File: src/rtl/maverickOne_pkg.sv
// maverickOne_pkg: shared register-file sizing and types for the maverickOne issue path
package maverickOne_pkg;
  localparam int NUM_REGS = 32;
  localparam int XLEN = 32;
  typedef logic [$clog2(NUM_REGS)-1:0] reg_idx_t;
  typedef logic [NUM_REGS-1:0] locks_t;
endpackage

File: src/rtl/reg_lock_ctrl_rr_arbiter.sv
// rr_arbiter: round-robin one-hot grant; pointer moves past the last handshaken requester
module rr_arbiter #(
  parameter int NUM_WB = 3
) (
  input  logic              clk_i,
  input  logic              arst_i,
  input  logic              clear_i,
  input  logic [NUM_WB-1:0] req_i,
  input  logic [NUM_WB-1:0] hs_i,
  output logic [NUM_WB-1:0] gnt_o
);
  localparam int PW = $clog2(NUM_WB);
  logic [PW-1:0] rr_q, rr_d;
  logic found;
  function automatic int wrap(input int v);
    return v >= NUM_WB ? v - NUM_WB : v;
  endfunction
  always_comb begin
    gnt_o = '0;
    found = 1'b0;
    for (int i = 0; i < NUM_WB; i++)
      if (!found && req_i[wrap(int'(rr_q) + i)]) begin
        gnt_o[wrap(int'(rr_q) + i)] = 1'b1;
        found = 1'b1;
      end
  end
  always_comb begin
    rr_d = rr_q;
    for (int k = 0; k < NUM_WB; k++)
      if (hs_i[k]) rr_d = PW'(wrap(k + 1));
    if (clear_i) rr_d = '0;
  end
  always_ff @(posedge clk_i or posedge arst_i)
    if (arst_i) rr_q <= '0;
    else rr_q <= rr_d;
endmodule

File: src/rtl/reg_lock_ctrl.sv
// reg_lock_ctrl: register-lock scoreboard plus round-robin writeback arbiter onto one RF write port.
// Define REG_LOCK_CTRL_ZERO_REG_EN to make register 0 hard-zero (never locked, never written).
module reg_lock_ctrl #(
  parameter int NUM_REGS = maverickOne_pkg::NUM_REGS,
  parameter int NUM_WB = 3,
  parameter int XLEN = maverickOne_pkg::XLEN
) (
  input  logic                                clk_i,
  input  logic                                arst_i,
  input  logic                                clear_i,
  input  logic                                launch_valid_i,
  input  logic                                launch_ready_i,
  input  logic                                launch_wr_i,
  input  logic [$clog2(NUM_REGS)-1:0]         launch_rd_i,
  input  logic [NUM_WB-1:0]                   wb_valid_i,
  input  logic [NUM_WB*$clog2(NUM_REGS)-1:0]  wb_rd_i,
  input  logic [NUM_WB*XLEN-1:0]              wb_data_i,
  output logic [NUM_WB-1:0]                   wb_ready_o,
  output logic                                rf_wr_en_o,
  output logic [$clog2(NUM_REGS)-1:0]         rf_wr_addr_o,
  output logic [XLEN-1:0]                     rf_wr_data_o,
  output logic [NUM_REGS-1:0]                 locks_o,
  output logic                                busy_o
);
  localparam int RW = $clog2(NUM_REGS);
`ifdef REG_LOCK_CTRL_ZERO_REG_EN
  localparam bit ZeroReg = 1'b1;
`else
  localparam bit ZeroReg = 1'b0;
`endif
  logic [NUM_REGS-1:0] locks_q, locks_d;
  logic                wr_v_q, wr_v_d;
  logic [RW-1:0]       wr_addr_q, wr_addr_d;
  logic [XLEN-1:0]     wr_data_q, wr_data_d;
  rr_arbiter #(.NUM_WB(NUM_WB)) u_arb (
    .clk_i   (clk_i),
    .arst_i  (arst_i),
    .clear_i (clear_i),
    .req_i   (wb_valid_i & {NUM_WB{~(clear_i | arst_i)}}),
    .hs_i    (wb_ready_o),
    .gnt_o   (wb_ready_o)
  );
  always_comb begin
    wr_addr_d = '0;
    wr_data_d = '0;
    for (int k = 0; k < NUM_WB; k++)
      if (wb_ready_o[k]) begin
        wr_addr_d = wb_rd_i[k*RW +: RW];
        wr_data_d = wb_data_i[k*XLEN +: XLEN];
      end
    wr_v_d = |wb_ready_o && !(ZeroReg && wr_addr_d == '0);
  end
  // Set is applied after release so a same-edge relaunch keeps the register locked.
  always_comb begin
    locks_d = locks_q;
    if (wr_v_q) locks_d[wr_addr_q] = 1'b0;
    if (launch_valid_i && launch_ready_i && launch_wr_i) locks_d[launch_rd_i] = 1'b1;
    if (ZeroReg) locks_d[0] = 1'b0;
    if (clear_i) locks_d = '0;
  end
  always_ff @(posedge clk_i or posedge arst_i)
    if (arst_i) begin
      locks_q   <= '0;
      wr_v_q    <= 1'b0;
      wr_addr_q <= '0;
      wr_data_q <= '0;
    end else begin
      locks_q <= locks_d;
      wr_v_q  <= wr_v_d;
      if (|wb_ready_o) begin
        wr_addr_q <= wr_addr_d;
        wr_data_q <= wr_data_d;
      end
    end
  assign rf_wr_en_o   = wr_v_q;
  assign rf_wr_addr_o = wr_addr_q;
  assign rf_wr_data_o = wr_data_q;
  assign locks_o      = locks_q;
  assign busy_o       = |locks_q | wr_v_q;
endmodule

File: config.mk
export PLATFORM = asap7
export DESIGN_NAME = reg_lock_ctrl
export DESIGN_NICKNAME = d
export VERILOG_FILES = /design/src/rtl/maverickOne_pkg.sv /design/src/rtl/reg_lock_ctrl_rr_arbiter.sv /design/src/rtl/reg_lock_ctrl.sv
export SDC_FILE = /design/constraint.sdc
export NUM_CORES = 1
export LEC_CHECK = 0
export BUFFER_PORTS_ARGS = -buffer_cell BUFx4_ASAP7_75t_R
export CAP_MARGIN = 10
export CORE_MARGIN = 1
export CORE_UTILIZATION = 35
export CORNER = BC
export DETAILED_ROUTE_END_ITERATION = 6
export GPL_ROUTABILITY_DRIVEN = 0
export SETUP_SLACK_MARGIN = 2.0
export SLEW_MARGIN = 15
export SYNTH_ARGS = -nofsm -noshare
export SYNTH_HDL_FRONTEND = slang
export SYNTH_SLANG_ARGS = --single-unit
File: constraint.sdc
# times in ps, capacitances in fF
create_clock -name clk_i -period 200 [get_ports clk_i]
set_input_delay 30 -clock clk_i [delete_from_list [all_inputs] [get_ports clk_i]]
set_output_delay 30 -clock clk_i [all_outputs]
set_load 2 [all_outputs]
File: asap7_excerpts/config.mk
# Some lines of asap7/config.mk
# A value set with ?= is a default, which the design's own settings replace.
export DONT_USE_CELLS          = *x1p*_ASAP7* *xp*_ASAP7*
export DONT_USE_CELLS          += SDF* ICG*
export IO_PLACER_H             ?= M4
export IO_PLACER_V             ?= M5
export PLACE_DENSITY ?= 0.60
export MIN_ROUTING_LAYER       ?= M2
export MIN_CLK_ROUTING_LAYER   ?= M4
export MAX_ROUTING_LAYER       ?= M7
File: asap7_excerpts/tech.lef
# Some lines of asap7/lef/asap7_tech_1x_201209.lef
LAYER M2
  TYPE ROUTING ;
  DIRECTION HORIZONTAL ;
  WIDTH 0.018 ;
  PITCH 0.045 0.036 ;
END M2
LAYER M3
  TYPE ROUTING ;
  DIRECTION VERTICAL ;
  PITCH 0.036 ;
  WIDTH 0.018 ;
END M3
LAYER M4
  TYPE ROUTING ;
  DIRECTION HORIZONTAL ;
  PITCH 0.048 ;
  WIDTH 0.024 ;
END M4
LAYER M5
  TYPE ROUTING ;
  DIRECTION VERTICAL ;
  PITCH 0.048 ;
  WIDTH 0.024 ;
END M5
LAYER M6
  TYPE ROUTING ;
  DIRECTION HORIZONTAL ;
  PITCH 0.064 ;
  WIDTH 0.032 ;
END M6
LAYER M7
  TYPE ROUTING ;
  DIRECTION VERTICAL ;
  PITCH 0.064 ;
  WIDTH 0.032 ;
  TYPE ROUTING ;
  DIRECTION VERTICAL ;
END M7
# Some lines of asap7/lef/asap7sc7p5t_28_R_1x_220121a.lef
SITE asap7sc7p5t
  CLASS CORE ;
  SIZE 0.054 BY 0.270 ;
END asap7sc7p5t
File: asap7_excerpts/setRC.tcl
# Some lines of asap7/setRC.tcl
# kohm/um and fF/um, for estimates until the routed wires are extracted.
set_layer_rc -layer M2 -resistance 4.62311E-02 -capacitance 1.84542E-01
set_layer_rc -layer M3 -resistance 3.63251E-02 -capacitance 1.53955E-01
set_layer_rc -layer M4 -resistance 2.03083E-02 -capacitance 1.89434E-01
set_layer_rc -layer M5 -resistance 1.93005E-02 -capacitance 1.71593E-01
set_layer_rc -layer M6 -resistance 1.18619E-02 -capacitance 1.76146E-01
set_layer_rc -layer M7 -resistance 1.25311E-02 -capacitance 1.47030E-01
set_wire_rc -signal -resistance 3.23151E-02 -capacitance 1.73323E-01
set_wire_rc -clock -resistance 5.13971E-02 -capacitance 1.44549E-01
File: asap7_excerpts/cells.lib
/* Excerpt of the cell library that the flow read, with its values unchanged. It holds, for a
   selection of cell families, the type with the most instances after synthesis of the first run.
   Some cells of the worst setup path after synthesis of the first run are included. Delay tables
   are given for some arcs of that path, cut to the rows and columns near its slews and loads. Of an
   arc's conditions, only those that set its delay on the path are kept. All files have the units
   and conditions of the first. Everything else is left out. */
/* asap7/lib/NLDM/asap7sc7p5t_AO_RVT_FF_nldm_211120.lib.gz */
library (asap7sc7p5t_AO_RVT_FF_nldm_211120) {
  delay_model : table_lookup;
  capacitive_load_unit (1,ff);
  leakage_power_unit : "1pW";
  time_unit : "1ps";
  voltage_unit : "1V";
  input_threshold_pct_fall : 50;
  input_threshold_pct_rise : 50;
  nom_temperature : 0;
  nom_voltage : 0.77;
  output_threshold_pct_fall : 50;
  output_threshold_pct_rise : 50;
  slew_lower_threshold_pct_fall : 10;
  slew_lower_threshold_pct_rise : 10;
  slew_upper_threshold_pct_fall : 90;
  slew_upper_threshold_pct_rise : 90;
  operating_conditions (PVT_0P77V_0C) {
    process : 1;
    temperature : 0;
    voltage : 0.77;
  }
  lu_table_template (delay_template_7x7_x1) {
    variable_1 : input_net_transition;
    variable_2 : total_output_net_capacitance;
  }
  cell (AOI22x1_ASAP7_75t_R) {
    area : 0.1458;
    pin (Y) {
      direction : output;
      function : "(!A1 * !B1) + (!A1 * !B2) + (!A2 * !B1) + (!A2 * !B2)";
      max_capacitance : 46.08;
      timing () {
        related_pin : "B2";
        timing_sense : negative_unate;
        timing_type : combinational;
        when : "(!A1 * A2 * B1)";
        cell_rise (delay_template_7x7_x1) {
          index_1 ("10, 20");
          index_2 ("0.72, 1.44");
          values ( \
            "9.95373, 11.8858", \
            "11.7373, 13.9748" \
          );
        }
      }
    }
    pin (A1) {
      direction : input;
      capacitance : 1.19891;
    }
    pin (A2) {
      direction : input;
      capacitance : 1.33496;
    }
    pin (B1) {
      direction : input;
      capacitance : 1.10319;
    }
    pin (B2) {
      direction : input;
      capacitance : 1.24856;
    }
  }
}
/* asap7/lib/NLDM/asap7sc7p5t_INVBUF_RVT_FF_nldm_220122.lib.gz */
library (asap7sc7p5t_INVBUF_RVT_FF_nldm_211120) {
  lu_table_template (delay_template_7x7_x1) {
    variable_1 : input_net_transition;
    variable_2 : total_output_net_capacitance;
  }
  cell (BUFx3_ASAP7_75t_R) {
    area : 0.08748;
    pin (Y) {
      direction : output;
      function : "A";
      max_capacitance : 92.16;
      timing () {
        related_pin : "A";
        timing_sense : positive_unate;
        timing_type : combinational;
        cell_fall (delay_template_7x7_x1) {
          index_1 ("5, 10, 20");
          index_2 ("2.88, 5.76, 11.52");
          values ( \
            "13.7857, 16.5021, 21.2998", \
            "15.4008, 18.1104, 22.91", \
            "18.4813, 21.196, 26.0084" \
          );
        }
      }
    }
    pin (A) {
      direction : input;
      capacitance : 0.693513;
    }
  }
  cell (INVx1_ASAP7_75t_R) {
    area : 0.04374;
    leakage_power () {
      value : 32.6162;
    }
    pin (Y) {
      direction : output;
      function : "!A";
      max_capacitance : 46.08;
    }
    pin (A) {
      direction : input;
      capacitance : 0.683716;
    }
  }
}
/* asap7/lib/NLDM/asap7sc7p5t_OA_RVT_FF_nldm_211120.lib.gz */
library (asap7sc7p5t_OA_RVT_FF_nldm_211120) {
  lu_table_template (delay_template_7x7_x1) {
    variable_1 : input_net_transition;
    variable_2 : total_output_net_capacitance;
  }
  cell (OA211x2_ASAP7_75t_R) {
    area : 0.11664;
    pin (Y) {
      direction : output;
      function : "(A1 * B * C) + (A2 * B * C)";
      max_capacitance : 92.16;
      timing () {
        related_pin : "B";
        timing_sense : positive_unate;
        timing_type : combinational;
        when : "(A1 * A2 * C)";
        cell_fall (delay_template_7x7_x1) {
          index_1 ("5, 10, 20");
          index_2 ("1.44, 2.88");
          values ( \
            "25.5709, 28.4498", \
            "27.1545, 30.0301", \
            "30.2822, 33.1619" \
          );
        }
      }
    }
    pin (A1) {
      direction : input;
      capacitance : 0.541166;
    }
    pin (A2) {
      direction : input;
      capacitance : 0.570419;
    }
    pin (B) {
      direction : input;
      capacitance : 0.437017;
    }
    pin (C) {
      direction : input;
      capacitance : 0.447261;
    }
  }
}
/* asap7/lib/NLDM/asap7sc7p5t_SIMPLE_RVT_FF_nldm_211120.lib.gz */
library (asap7sc7p5t_SIMPLE_RVT_FF_nldm_250407) {
  lu_table_template (delay_template_7x7) {
    variable_1 : input_net_transition;
    variable_2 : total_output_net_capacitance;
  }
  cell (AND3x1_ASAP7_75t_R) {
    area : 0.08748;
    pin (Y) {
      direction : output;
      function : "(A * B * C)";
      max_capacitance : 46.08;
      timing () {
        related_pin : "B";
        timing_sense : positive_unate;
        timing_type : combinational;
        cell_fall (delay_template_7x7) {
          index_1 ("5, 10, 20");
          index_2 ("0.72, 1.44");
          values ( \
            "10.8454, 12.7687", \
            "12.4947, 14.4225", \
            "15.1641, 17.1399" \
          );
        }
      }
    }
    pin (A) {
      direction : input;
      capacitance : 0.653322;
    }
    pin (B) {
      direction : input;
      capacitance : 0.612447;
    }
    pin (C) {
      direction : input;
      capacitance : 0.645417;
    }
  }
  cell (NAND2x1_ASAP7_75t_R) {
    area : 0.08748;
    cell_leakage_power : 73.0228;
    leakage_power () {
      value : 73.0228;
    }
    pin (Y) {
      direction : output;
      function : "(!A) + (!B)";
      max_capacitance : 46.08;
    }
    pin (A) {
      direction : input;
      capacitance : 1.07898;
    }
    pin (B) {
      direction : input;
      capacitance : 1.08055;
    }
  }
  cell (OR4x1_ASAP7_75t_R) {
    area : 0.10206;
    cell_leakage_power : 68.2901;
    leakage_power () {
      value : 68.2901;
    }
    pin (Y) {
      direction : output;
      function : "(A) + (B) + (C) + (D)";
      max_capacitance : 46.08;
      timing () {
        related_pin : "D";
        timing_sense : positive_unate;
        timing_type : combinational;
        cell_fall (delay_template_7x7) {
          index_1 ("5, 10, 20");
          index_2 ("0.72, 1.44");
          values ( \
            "25.4774, 28.3551", \
            "26.2724, 29.148", \
            "27.7786, 30.6621" \
          );
        }
      }
    }
    pin (A) {
      direction : input;
      capacitance : 0.65693;
    }
    pin (B) {
      direction : input;
      capacitance : 0.613645;
    }
    pin (C) {
      direction : input;
      capacitance : 0.612334;
    }
    pin (D) {
      direction : input;
      capacitance : 0.630443;
    }
  }
}
/* asap7/lib/NLDM/asap7sc7p5t_SEQ_RVT_FF_nldm_220123.lib */
library (asap7sc7p5t_SEQ_RVT_FF_nldm_220123) {
  lu_table_template (delay_template_7x7) {
    variable_1 : input_net_transition;
    variable_2 : total_output_net_capacitance;
  }
  cell (DFFASRHQNx1_ASAP7_75t_R) {
    area : 0.37908;
    leakage_power () {
      value : 190.671;
    }
    pin (QN) {
      direction : output;
      function : "IQN";
      max_capacitance : 46.08;
      timing () {
        related_pin : "CLK";
        timing_sense : non_unate;
        timing_type : rising_edge;
        cell_rise (delay_template_7x7) {
          index_1 ("5, 10");
          index_2 ("2.88, 5.76");
          values ( \
            "46.3054, 55.9834", \
            "47.8334, 57.5094" \
          );
        }
      }
    }
    pin (CLK) {
      direction : input;
      capacitance : 0.503152;
    }
    pin (D) {
      direction : input;
      capacitance : 0.623429;
    }
    pin (RESETN) {
      direction : input;
      capacitance : 0.802909;
    }
    pin (SETN) {
      direction : input;
      capacitance : 1.16446;
    }
    ff (IQN,IQNN) {
      clear : "!SETN";
      clocked_on : "CLK";
      next_state : "!D";
      preset : "!RESETN";
    }
  }
}
# Yosys cells after proc, flatten, opt, wreduce, memory -nomap -nowiden

Cells that the tools add are included.

Add/sub/neg operators: 5
$lt $le $gt $ge: 13
Mux-type cells: 40
Bitwise operators: 9
Reduce and logical (&&, ||, !) cells: 14

Operators by type and width:

| operator                                                                             | count |
|---|---|
| 32-bit two-way mux                                                                   | 9 |
| 32-bit by 1-bit greater-or-equal comparator with 1-bit output, second input constant | 3 |
| 32-bit by 4-bit < comparator with 1-bit output, second input constant                | 3 |
| 32-bit by 3-bit greater-or-equal comparator with 1-bit output, second input constant | 2 |
| 32-bit by 3-bit subtractor with 32-bit output, second input constant                 | 2 |
| 32-bit AND                                                                           | 1 |
| 32-bit NOT                                                                           | 1 |
| 32-bit OR                                                                            | 1 |
| 32-bit OR reduction                                                                  | 1 |
| 5-bit two-way mux                                                                    | 3 |
| 1-bit two-way mux                                                                    | 13 |
| 5-bit by 6-bit < comparator with 1-bit output, second input constant                 | 2 |
| 1-bit demux with 5-bit select                                                        | 2 |
| 5-bit by 1-bit greater-or-equal comparator with 1-bit output, second input constant  | 2 |
| 1-bit logical AND                                                                    | 9 |
| 3-bit two-way mux                                                                    | 3 |
| 2-bit two-way mux                                                                    | 4 |
| 1-bit binary-select mux with 2-bit select                                            | 3 |
| 1-bit demux with 2-bit select                                                        | 3 |
| 3-bit OR                                                                             | 2 |
| 4-bit nonzero test                                                                   | 1 |
| 2-bit by 1-bit adder with 3-bit output, second input constant                        | 1 |
| 2-bit by 2-bit adder with 3-bit output, second input constant                        | 1 |
| 3-bit AND                                                                            | 1 |
| other kinds (6)                                                                      | 8 |

Register bits: 72
Input bits: 125
Output and inout port bits: 74
Word-level logic and storage cells: 86

# Depth between registers and ports, before layout

Gate-level depths: netlist of the first run.

Depth after elaboration: 17
Mapped depth: 8
Depth with buffers taken out: 5

# Modules after synthesis

Synthesis of the first run repeated with hierarchy kept, for this count alone.

Cells, all modules: 462
Area, all modules: 63.219 um2

By module, submodules not included:

| module        | times used | cells each | area an instance (um2) |
|---|---|---|---|
| reg_lock_ctrl | 1          | 441        | 60.726 |
| rr_arbiter    | 1          | 21         | 2.493 |

# Worst setup path before layout of the first run

No wires, ideal clock.

Path kind: register to register
From: register u_arb.rr_q[1]
To: register wr_data_q[18], in the netlist rf_wr_data_o[18]
Library setup time: 15.5 ps
Arrival time: 177.2 ps
Data required time: 184.5 ps
Path slack: 7.3 ps
Stages on the path, launching flop included: 8
Clock period less this slack: 192.7 ps
Path through: DFFASRHQNx1 -> INVx2 -> AND3x1 -> BUFx3 -> BUFx3 -> OR4x1 -> OA211x2 -> AOI22x1

Word-level cells in the longest chain between the ends: 15
Elaborated cells on any way between the ends: 50
Those cells by class: add/sub: 5; order compare: 9; mux: 26; bitwise: 2; reduce/logical: 8

Ends and longest elaborated chain:

| item                                                                                   | line                           | RTL |
|---|---|---|
| start: declaration                                                                     | reg_lock_ctrl_rr_arbiter.sv:13 | `logic [PW-1:0] rr_q, rr_d;` |
| start signal: assignment                                                               | reg_lock_ctrl_rr_arbiter.sv:35 | `else rr_q <= rr_d;` |
| branches (longest 11 deep; another with 32-bit by 3-bit subtractor with 32-bit output) | --                             |  |
| 3-bit two-way mux (*)                                                                  | reg_lock_ctrl_rr_arbiter.sv:22 | `if (!found && req_i[wrap(int'(rr_q) + i)]) begin` |
| 32-bit two-way mux (3 in series)                                                       | reg_lock_ctrl.sv:47            | `if (wb_ready_o[k]) begin` |
| end signal: assignment                                                                 | reg_lock_ctrl.sv:72            | `wr_data_q <= wr_data_d;` |
| end: declaration                                                                       | reg_lock_ctrl.sv:34            | `logic [XLEN-1:0] wr_data_q, wr_data_d;` |

Mark *: on every way between the ends. The select of a mux whose other input is x is not followed.
A chain may end at the register's enable or synchronous reset.

# Worst setup path after layout of the first run

From: register locks_q[26], in the netlist locks_o[26]
To: output busy_o

Word-level cells in the longest chain between the ends: 2

Ends and longest elaborated chain:

| item                     | line                | RTL |
|---|---|---|
| start: declaration       | reg_lock_ctrl.sv:31 | `logic [NUM_REGS-1:0] locks_q, locks_d;` |
| start signal: assignment | reg_lock_ctrl.sv:68 | `locks_q <= locks_d;` |
| 32-bit OR reduction      | reg_lock_ctrl.sv:79 | `assign busy_o = \|locks_q \| wr_v_q;` |
| 1-bit OR                 | reg_lock_ctrl.sv:79 |  |
| end: declaration         | reg_lock_ctrl.sv:23 | `output logic busy_o` |

No other way between the ends.

# The excerpt's cells in the synthesized netlist of the first run

Instances and area:

| cell type        | count | area (um2) |
|---|---|---|
| INVx1            | 159   | 6.955 |
| DFFASRHQNx1      | 72    | 27.294 |
| OR4x1            | 41    | 4.184 |
| NAND2x1          | 40    | 3.499 |
| OA211x2          | 39    | 4.549 |
| AOI22x1          | 37    | 5.395 |
| AND3x1           | 20    | 1.750 |
| BUFx3            | 6     | 0.525 |
| other types (18) | 155   | 14.842 |
| total            | 569   | 68.993 |

# Cell delays on the worst setup path before layout of the first run

No wires, ideal clock.

Path kind: register to register
Launch clock arrival: 0.0 ps

Arcs:

| cell type   | pins      | transitions  | slew at the input (ps) | load (fF) | cell delay (ps) |
|---|---|---|---|---|---|
| DFFASRHQNx1 | CLK to QN | rise to rise | 0.0                    | 4.37      | 49.8 |
| INVx2       | A to Y    | rise to fall | 35.9                   | 2.95      | 12.2 |
| AND3x1      | B to Y    | fall to fall | 15.0                   | 1.27      | 15.3 |
| BUFx3       | A to Y    | fall to fall | 9.1                    | 6.43      | 18.4 |
| BUFx3       | A to Y    | fall to fall | 13.8                   | 6.30      | 19.7 |
| OR4x1       | D to Y    | fall to fall | 13.7                   | 0.43      | 25.7 |
| OA211x2     | B to Y    | fall to fall | 8.4                    | 1.25      | 26.3 |
| AOI22x1     | B2 to Y   | fall to rise | 10.8                   | 0.62      | 9.8 |

Arrival time: 177.2 ps
Data required time: 184.5 ps
Path slack: 7.3 ps

==> results of run 1 <==
routing by layer:
layer,vias up,share of wire (%),GRT usage (%)
M1,2433,-,-
M2,3379,34,18.93
M3,445,47,18.17
M4,117,13,5.610
M5,0,5.8,4.081
M6,0,0,0
M7,-,0,0
per-stage QoR:
stage / cells / util, %
2_1_floorplan: 640 / -
3_3_place_gp: 933 / 49.21
3_5_place_dp: 933 / 49.21
4_1_cts: 973 / 51.33
5_1_grt: 994 / 52.68
6_report: 994 / 52.68
power groups by stage:
stage                     registers (mW)  logic (mW)  clock network [mW]
after floorplan                    0.490       0.240                   0
after global placement             0.491       0.447                   0
after detailed placement           0.491       0.450                   0
after CTS                          0.481       0.465               0.347
after global routing               0.483       0.500               0.364
final                              0.481       0.479               0.344
kinds of logic after synthesis:
group / share of synthesized area [%]
buf+inv: 15.28
simple gates: 20.56
other cells: 0.06340
compound gates: 24.54
flops: 39.56
how the worst max path moves through the flow:
stage,to,slack (ps),cells after the start
2_1_floorplan,rf_wr_data_o[18]$_DFFE_PP0P_,7,7
3_3_place_gp,busy_o,5,6
3_5_place_dp,busy_o,3,6
4_1_cts,busy_o,-42,6
5_1_grt,busy_o,-48,6
6_report,busy_o,-39,6
registers in the layout, summed over array words and instances (netlist names):
signal	flops
rf_wr_en_o	1
rf_wr_addr_o	5
u_arb.rr_q	2
rf_wr_data_o	32
locks_o	32
cells in the mapped netlist:
cell type,number
AND3x1,20
OR4x1,41
DFFASRHQNx1,72
NAND2x1,40
NOR2x2,1
OR2x2,3
INVx1,159
AO22x1,1
TIEHIx1,1
BUFx12f,2
OA21x2,28
NAND2x2,1
OR3x1,8
BUFx3,6
INVx2,1
OA211x2,39
OAI21x1,2
BUFx2,22
BUFx6f,6
AOI21x1,6
AO21x1,35
NOR2x1,28
AND5x1,2
AOI22x1,37
AND3x2,1
AND4x1,7
final cells by class:
type                            instances  area [sq um]  share of cell area, %
Clock buffer                            9        0.9185                 0.9053
Clock inverter                          7        0.5540                 0.5461
Inverter                              160         7.042                  6.941
Multi-Input combinational cell        300         31.33                  30.88
Sequential cell                        72         27.29                  26.90
Tap cell                              102         2.974                  2.931
Tie cell                               72         3.149                  3.104
Timing Repair Buffer                  272         28.20                  27.79
worst max-delay path: cells and delay by family, from the launching register on:
kind / cells / cell delay [ps]
simple gates: 5 / 103
flops: 1 / 45
buf+inv: 1 / 14
what timing repair did:
action | 4_1_cts | 5_1_grt
setup buffers | 9 | 5
setup endpoints to repair | 4 | 41
endpoints found under the hold margin | 15 | 13
resized for setup | 20 | 19
pin swaps | 8 | 18
hold buffers | 15 | 13
gates cloned | 0 | 4
==> impl_metrics.toml, run 1 <==
[run_status]
status = "finished, violations left"
violations = "negative setup slack"

[setup_path]
cp_slowest_stage_delay_ps = 45
r2r_slack_ps = -15
reg2reg_to = "rf_wr_data_o[30]$_DFFE_PP0P_"
required_ps = 170
critPathLaunch = "locks_o[26]$_DFF_PP0_"
cp_max_fo = 2
ff2ff_path_depth = 8
path_class = "reg2out"
crit_top_cell = "AND4x1"
timing.rr.start = "u_arb.rr_q[1]$_DFFE_PP0P_"
slowest_stage = "DFFASRHQNx1"
critPathArrivalTime_ps = 209
start_kind = "flip-flop"
crit_path_end_kind = "output port"
crit_chain = "AND4x1 > AND5x1 > AND4x1 > AND4x1 > NAND2x1 > BUFx4f"

[die]
die_h_microns = 16.04
start_util_pct = 35.82
rows = 51
die_x_microns = 16.04
coreArea_sq_um = 192.6
dieArea_sq_um = 257.3
ios = 199

[route]
num_vias = 6374
firstDrtPassIters = 4
drtIter0Drc = 137
m2Wirelength_microns = 699
postRouteAntennaNets = 0
wl_per_cell_microns = 2.060
wl_m3_microns = 956
wirelength_microns = 2048
wl_m4_microns = 273
route.detailed.drc = 0
routed_via_density = 6.412

[hold_path]
whs_endpoint = "rf_wr_data_o[17]$_DFFE_PP0P_"
hold_depth = 3
min-delay-start = "wb_data_i[81]"
timing.hold.worst.class = "in2reg"

[power]
p_seq_share_pct = 36.9
p_sw_share_pct = 36.42
power.leakage_nw = 58.83
ir_drop_mv = 3.491
p_int_uw = 828.4
p_per_area_mw_per_mm2 = 12840
power.share.clock_pct = 26.4
power.total_mw = 1.303
power_switching_uw = 474.5
p_comb_share_pct = 36.7

[grt]
grt_pass1_vias = 6221
grt_pass1_wl_microns = 3141
grt_max_degree = 38
grt_util_all_layers_pct = 9.486
overflow = 0

[clocking]
cts_sinks = 72
h-tree-depth = 3
numCtsBuffers = 9
clockRootBuffer = "BUFx4"
insertion_delay_ps = 48
cts.path.max_buffers = 2
cts_tree = "done"
clk_pin_slew_worst_paths_ps = 18

[sta]
period_share_pct = 119.5
hold_viol_final = 0
finalSetupTns_ps = -446.0
whs_ps = 2.587
maxSlewViolCount = 0
finalSetupViolCount = 33
finClkSkew_ps = 3.434
finalWorstSetupSlack_ps = -39.09
min_period_ps = 239.1
rsz0062_at_grt = "true"
worst_pin_slew_ps = 132.3
max_freq_mhz = 4182
slew_headroom_pct = 58.64

[synthesis]
ys_seq_elements = 72
synth_top_cells_by_area = "DFFASRHQNx1 (40%), INVx1 (10%), AOI22x1 (7.8%), OA211x2 (6.6%), OR4x1 (6.1%)"
synth_top_area_cell = "DFFASRHQNx1"
synth-warning-count = 1
syn_area_sq_um = 68.99
synth.avg_cell_area_sq_um = 0.1213
netlist.area_leader.share_pct = 39.56
synth.distinct_cells = 26
seq_area_frac_synth_pct = 39.56
netlist_instances = 569

[place]
place_area_sq_um = 94.77
portBuffers = 198
hpwl_microns = 1572
dpl_worst_slack_ps = 2.752

[final_layout]
layout.cells.most_common_list = "BUFx4 (203), INVx1 (157), DFFASRHQNx1 (72), TIEHIx1 (72), OR4x1 (41)"
syn2layout_area_growth_pct = 47.06
n_antenna_cell = 0
final_common_cell = "BUFx4"
fillers = 1103
final_cell_area_sq_um = 101.5
final_layout_size_suffix_gt1_share_pct = 40.92
num-nets-final = 1012

[run]
cap_viol_max_count = 0
Note: power is estimated with default switching activity, not from simulation.
==> run 2, diff against run 1 <==
Settings changed: CORE_ASPECT_RATIO from default to 0.6, CORE_UTILIZATION 35 to 52, PLACE_DENSITY from default to 0.83.
==> impl_metrics.toml, run 2 (synthesis gave the netlist of run 1 again) <==
[run_status]
status = "finished, violations left"
violations = "negative setup slack"

[clocking]
clockRootBuffer = "BUFx4"
cts_tree = "done"
h-tree-depth = 3
insertion_delay_ps = 48
cts.path.max_buffers = 2
cts_sinks = 72
postCtsHoldBufs = 0
clk_pin_slew_worst_paths_ps = 19
numCtsBuffers = 9

[die]
rows = 32
die_h_microns = 10.92
start_util_pct = 53.97
ios = 199
die_x_microns = 16.87
dieArea_sq_um = 184.3
coreArea_sq_um = 127.8

[place]
place_area_sq_um = 93.14
portBuffers = 198
dpl_worst_slack_ps = 3.803
hpwl_microns = 1536

[route]
wirelength_microns = 2012
route.detailed.drc = 0
num_vias = 6533
wl_m4_microns = 382
postRouteAntennaNets = 0
firstDrtPassIters = 6
routed_via_density = 7.086
drtIter0Drc = 89
wl_m3_microns = 873
m2Wirelength_microns = 654
wl_per_cell_microns = 2.182

[setup_path]
r2r_slack_ps = -15
required_ps = 170
timing.rr.start = "u_arb.rr_q[0]$_DFFE_PP0P_"
crit_path_end_kind = "output port"
cp_max_fo = 2
start_kind = "flip-flop"
critPathArrivalTime_ps = 210
path_class = "reg2out"
critPathLaunch = "locks_o[20]$_DFF_PP0_"

[final_layout]
final_util_pct = 77.05
layout.cells.most_common_list = "BUFx4 (203), INVx1 (156), DFFASRHQNx1 (72), TIEHIx1 (72), OR4x1 (41)"
fillers = 637
syn2layout_area_growth_pct = 42.77
n_antenna_cell = 0
final_cell_area_sq_um = 98.50
final_layout_size_suffix_gt1_share_pct = 38.69
num-nets-final = 978
final_common_cell = "BUFx4"

[power]
ir_drop_mv = 4.359
power.share.clock_pct = 28.8
power_switching_uw = 460.5
p_seq_share_pct = 36.3
p_per_area_mw_per_mm2 = 13540
p_int_uw = 873.0
p_comb_share_pct = 34.9
p_sw_share_pct = 34.53
power.leakage_nw = 57.86

[grt]
grt_util_all_layers_pct = 12.98
grt_pass1_vias = 5998
grt_pass1_wl_microns = 3072
grt_max_degree = 38
overflow = 0

[sta]
maxSlewViolCount = 0
worst_pin_slew_ps = 141.2
finClkSkew_ps = 2.928
finalWorstSetupSlack_ps = -39.55
slew_headroom_pct = 55.88
max_freq_mhz = 4174
finalSetupViolCount = 28
period_share_pct = 119.8
min_period_ps = 239.6
whs_ps = 1.789
rsz0062_at_grt = "true"
hold_viol_final = 0

[hold_path]
min-delay-start = "wb_rd_i[14]"
timing.hold.worst.class = "in2reg"

[run]
cap_viol_max_count = 0
==> run 2: cell count changes in the layout (fill, tap and decap cells not counted), sizes merged <==
cell / change
BUF: -31
INV: -3
==> run 2: cell type report <==
| cell class | count | area, sq um | area share [%] |
|---|---|---|---|
| multi-input combinational | 300 | 31.33 | 31.81 |
| sequential | 72 | 27.29 | 27.71 |
| timing repair buffer | 238 | 26.05 | 26.45 |
| inverter | 160 | 7.086 | 7.194 |
| tie | 72 | 3.149 | 3.197 |
| tap | 64 | 1.866 | 1.895 |
| clock buffer | 12 | 1.400 | 1.421 |
| clock inverter | 4 | 0.3208 | 0.3256 |
==> run 2: final timing paths <==
kind	endpoint	cells past startpoint
max	busy_o	6
min	rf_wr_addr_o[4]$_DFFE_PP0P_	3
max reg2reg	rf_wr_data_o[20]$_DFFE_PP0P_	8
min reg2reg	rf_wr_data_o[4]$_DFFE_PP0P_	1
max in group asynchronous	locks_o[15]$_DFF_PP0_	3
min in group asynchronous	locks_o[5]$_DFF_PP0_	2
==> run 2: through the flow <==
step | setup TNS, ps | std cells | power (mW)
after floorplan | 0 | 640 | 0.7294
after global routing | -448.3 | 922 | 1.365
after global placement | 0 | 889 | 0.9292
final | -358.2 | 922 | 1.334
after CTS | -72.20 | 916 | 1.320
after detailed placement | 0 | 889 | 0.9341
==> run 2: timing repair <==
| action | in CTS | in global routing |
|---|---|---|
| endpoints found under the setup margin | 4 | 41 |
| pin swaps | 11 | 55 |
| gates cloned | 1 | 3 |
| gates resized for setup | 27 | 21 |
| setup buffers | 10 | 6 |
==> run 2: layer usage <==
layer | vias to the layer above | share of wire (%) | track usage, %
M4 | 133 | 19 | 5.991
M1 | 2365 | - | -
M7 | - | 0 | 0
M3 | 763 | 43 | 22.32
M2 | 3272 | 33 | 32.11
M6 | 0 | 0 | 0
M5 | 0 | 5.1 | 4.187
==> run 2: power groups by stage <==
| stage | sequential (mW) | clock [mW] | combinational, mW |
|---|---|---|---|
| after detailed placement | 0.495 | 0 | 0.440 |
| after global placement | 0.494 | 0 | 0.435 |
| final | 0.485 | 0.384 | 0.465 |
| after CTS | 0.484 | 0.383 | 0.453 |
| after floorplan | 0.490 | 0 | 0.240 |
| after global routing | 0.486 | 0.397 | 0.482 |
==> run 2: worst max-delay path, stage by stage (launching register included) <==
cell and delay [ps]:
DFFASRHQNx1 45, AND4x1 23, AND5x1 26, AND4x1 23, AND4x1 23, NAND2x1 8, BUFx4f 14
==> run 3, diff against run 2 <==
Settings changed: ABC_AREA from default to 1, CORE_UTILIZATION 52 to 53, PLACE_DENSITY 0.83 to 0.91.
==> impl_metrics.toml, run 3 <==
[die]
start_util_pct = 54.00
die_x_microns = 17.52
dieArea_sq_um = 198.1
coreArea_sq_um = 141.8
ios = 199
rows = 34
die_h_microns = 11.31

[route]
wl_m4_microns = 366
drtIter0Drc = 99
route.detailed.drc = 0
routed_via_density = 6.615
wirelength_microns = 2087
wl_per_cell_microns = 2.044
postRouteAntennaNets = 0
num_vias = 6754
firstDrtPassIters = 3
wl_m3_microns = 919
m2Wirelength_microns = 674

[clocking]
clockRootBuffer = "BUFx4"
clk_pin_slew_worst_paths_ps = 19
cts.path.max_buffers = 2
numCtsBuffers = 9
cts_sinks = 72
insertion_delay_ps = 48
cts_tree = "done"
postCtsHoldBufs = 0
h-tree-depth = 3

[power]
ir_drop_mv = 12.89
power.leakage_nw = 71.87
p_per_area_mw_per_mm2 = 28330
power.total_mw = 3.166

[run]
cap_viol_max_count = 0

[sta]
min_period_ps = 255.1
slew_headroom_pct = 61.41
finClkSkew_ps = 3.286
maxSlewViolCount = 0
period_share_pct = 127.5
worst_pin_slew_ps = 123.5
finalWorstSetupSlack_ps = -55.09
whs_ps = 5.660
max_freq_mhz = 3920
finalSetupTns_ps = -2013
finalSetupViolCount = 44
rsz0062_at_grt = "true"
hold_viol_final = 0

[hold_path]
timing.hold.worst.class = "in2reg"
hold_depth = 5

[place]
portBuffers = 198
placed_cells = 973
dpl_worst_slack_ps = -44.09
hpwl_microns = 1628
place_area_sq_um = 104.7

[synthesis]
seq_area_frac_synth_pct = 35.65
synth-warning-count = 1
netlist.area_leader.share_pct = 35.65
ys_seq_elements = 72
synth.most_common_cell = "INVx1"
synth.avg_cell_area_sq_um = 0.1237
synth.distinct_cells = 25
syn_area_sq_um = 76.56
synthFlopType = "DFFASRHQNx1"
synth-async-reset-ratio_pct = 100.0
synth_top_area_cell = "DFFASRHQNx1"
netlist_instances = 619
synth.cells.most_frequent = "INVx1 (123), NAND2x1 (77), OAI21x1 (75), DFFASRHQNx1 (72), NOR2x1 (45)"
synth_top_cells_by_area = "DFFASRHQNx1 (36%), OAI21x1 (11%), NAND2x1 (8.8%), NAND3x1 (8.6%), INVx1 (7.0%)"

[final_layout]
finalNonFillerCells = 1021
final_util_pct = 78.82
final_cell_area_sq_um = 111.7
n_antenna_cell = 0
layout.cells.most_common_list = "BUFx4 (203), INVx1 (119), NAND2x1 (75), OAI21x1 (75)"
final_layout_size_suffix_gt1_share_pct = 37.25
num-nets-final = 1074
final_common_cell = "BUFx4"
syn2layout_area_growth_pct = 45.95

[setup_path]
cp_top_family = "flip-flops"
start_kind = "flip-flop"
critPathBufInv = 4
required_ps = 170
crit_chain = "INVx2 > NOR2x2 > INVx3 > NOR2x2 > AOI21x1 > NOR2x1 > AOI21x1 > NAND2x2 > BUFx6f > BUFx6f"
ff2ff_path_depth = 14
cp_max_fo = 4
path_class = "reg2out"
crit_path_end_kind = "output port"
slowest_stage = "DFFASRHQNx1"
critPathArrivalTime_ps = 225
cp.depth = 10
cp_slowest_stage_delay_ps = 56

[run_status]
violations = "negative setup slack"
status = "finished, violations left"

[grt]
overflow = 0
grt_max_degree = 34
grt_pass1_wl_microns = 3237
grt_pass1_vias = 6473
grt_util_all_layers_pct = 13.01
run 3: power by group:
| part | total (mW) | internal, mW | leakage, nW | switching, mW |
|---|---|---|---|---|
| logic | 2.06 | 0.996 | 62.8 | 1.06 |
| clock network | 0.380 | 0.176 | 1.31 | 0.205 |
| registers | 0.728 | 0.658 | 7.79 | 0.0698 |
| total | 3.17 | 1.83 | 71.9 | 1.34 |
run 3: layout make-up:
type | count | area (sq um)
Multi-Input combinational cell | 392 | 41.96
Tie cell | 72 | 3.149
Clock buffer | 11 | 1.327
Inverter | 125 | 5.657
Clock inverter | 4 | 0.3353
Sequential cell | 72 | 27.29
Fill cell | 709 | 30.03
Timing Repair Buffer | 277 | 30.03
Tap cell | 68 | 1.983
run 3: metal layers:
| layer | vias to the layer above | part of all wire (%) | global-route usage (%) |
|---|---|---|---|
| M1 | 2535 | - | - |
| M2 | 3469 | 32 | 30.12 |
| M3 | 617 | 44 | 23.93 |
| M4 | 133 | 18 | 5.788 |
| M5 | 0 | 6.1 | 4.443 |
| M6 | 0 | 0 | 0 |
| M7 | - | 0 | 0 |
run 3: timing repair:
action                                  4_1_cts  5_1_grt
endpoints found under the setup margin       44       44
setup buffers                                28        3
resized for setup                            49        3
endpoints found under the hold margin         0        0
pin swaps                                    17       14
gates cloned                                  4        0
run 3: path summary, 6_finish.rpt:
path	slack (ps)	start	end
max	-55	u_arb.rr_q[1]$_DFFE_PP0P_	wb_ready_o[1]
min	6	wb_rd_i[1]	rf_wr_addr_o[1]$_DFFE_PP0P_
max reg2reg	-51	u_arb.rr_q[0]$_DFFE_PP0P_	rf_wr_data_o[30]$_DFFE_PP0P_
min reg2reg	51	rf_wr_data_o[28]$_DFFE_PP0P_	rf_wr_data_o[28]$_DFFE_PP0P_
max in group asynchronous	129	arst_i	rf_wr_data_o[18]$_DFFE_PP0P_
min in group asynchronous	11	arst_i	u_arb.rr_q[0]$_DFFE_PP0P_
run 3: worst reg2reg max path, stage by stage, from the launching register on:
cell,delay [ps]
DFFASRHQNx1,45
BUFx3,18
INVx1,13
NOR2x2,13
NAND3x1,19
INVx1,12
AO31x2,18
INVx2,7
NAND2x2,8
BUFx6f,16
NOR2x2,14
BUFx6f,17
BUFx12f,15
NAND3x1,11
NAND2x1,11
run 3: cell families (layout without fill, tap and decap cells):
logic type,count (synthesis),after routing,synth area share (%)
AND/OR/NAND/NOR,246,246,32.77
flip-flops,72,72,35.65
AO/OA/AOI/OAI,144,144,20.83
buffers and inverters,154,417,10.26
other,1,72,0.05713
XOR/XNOR,2,2,0.4190
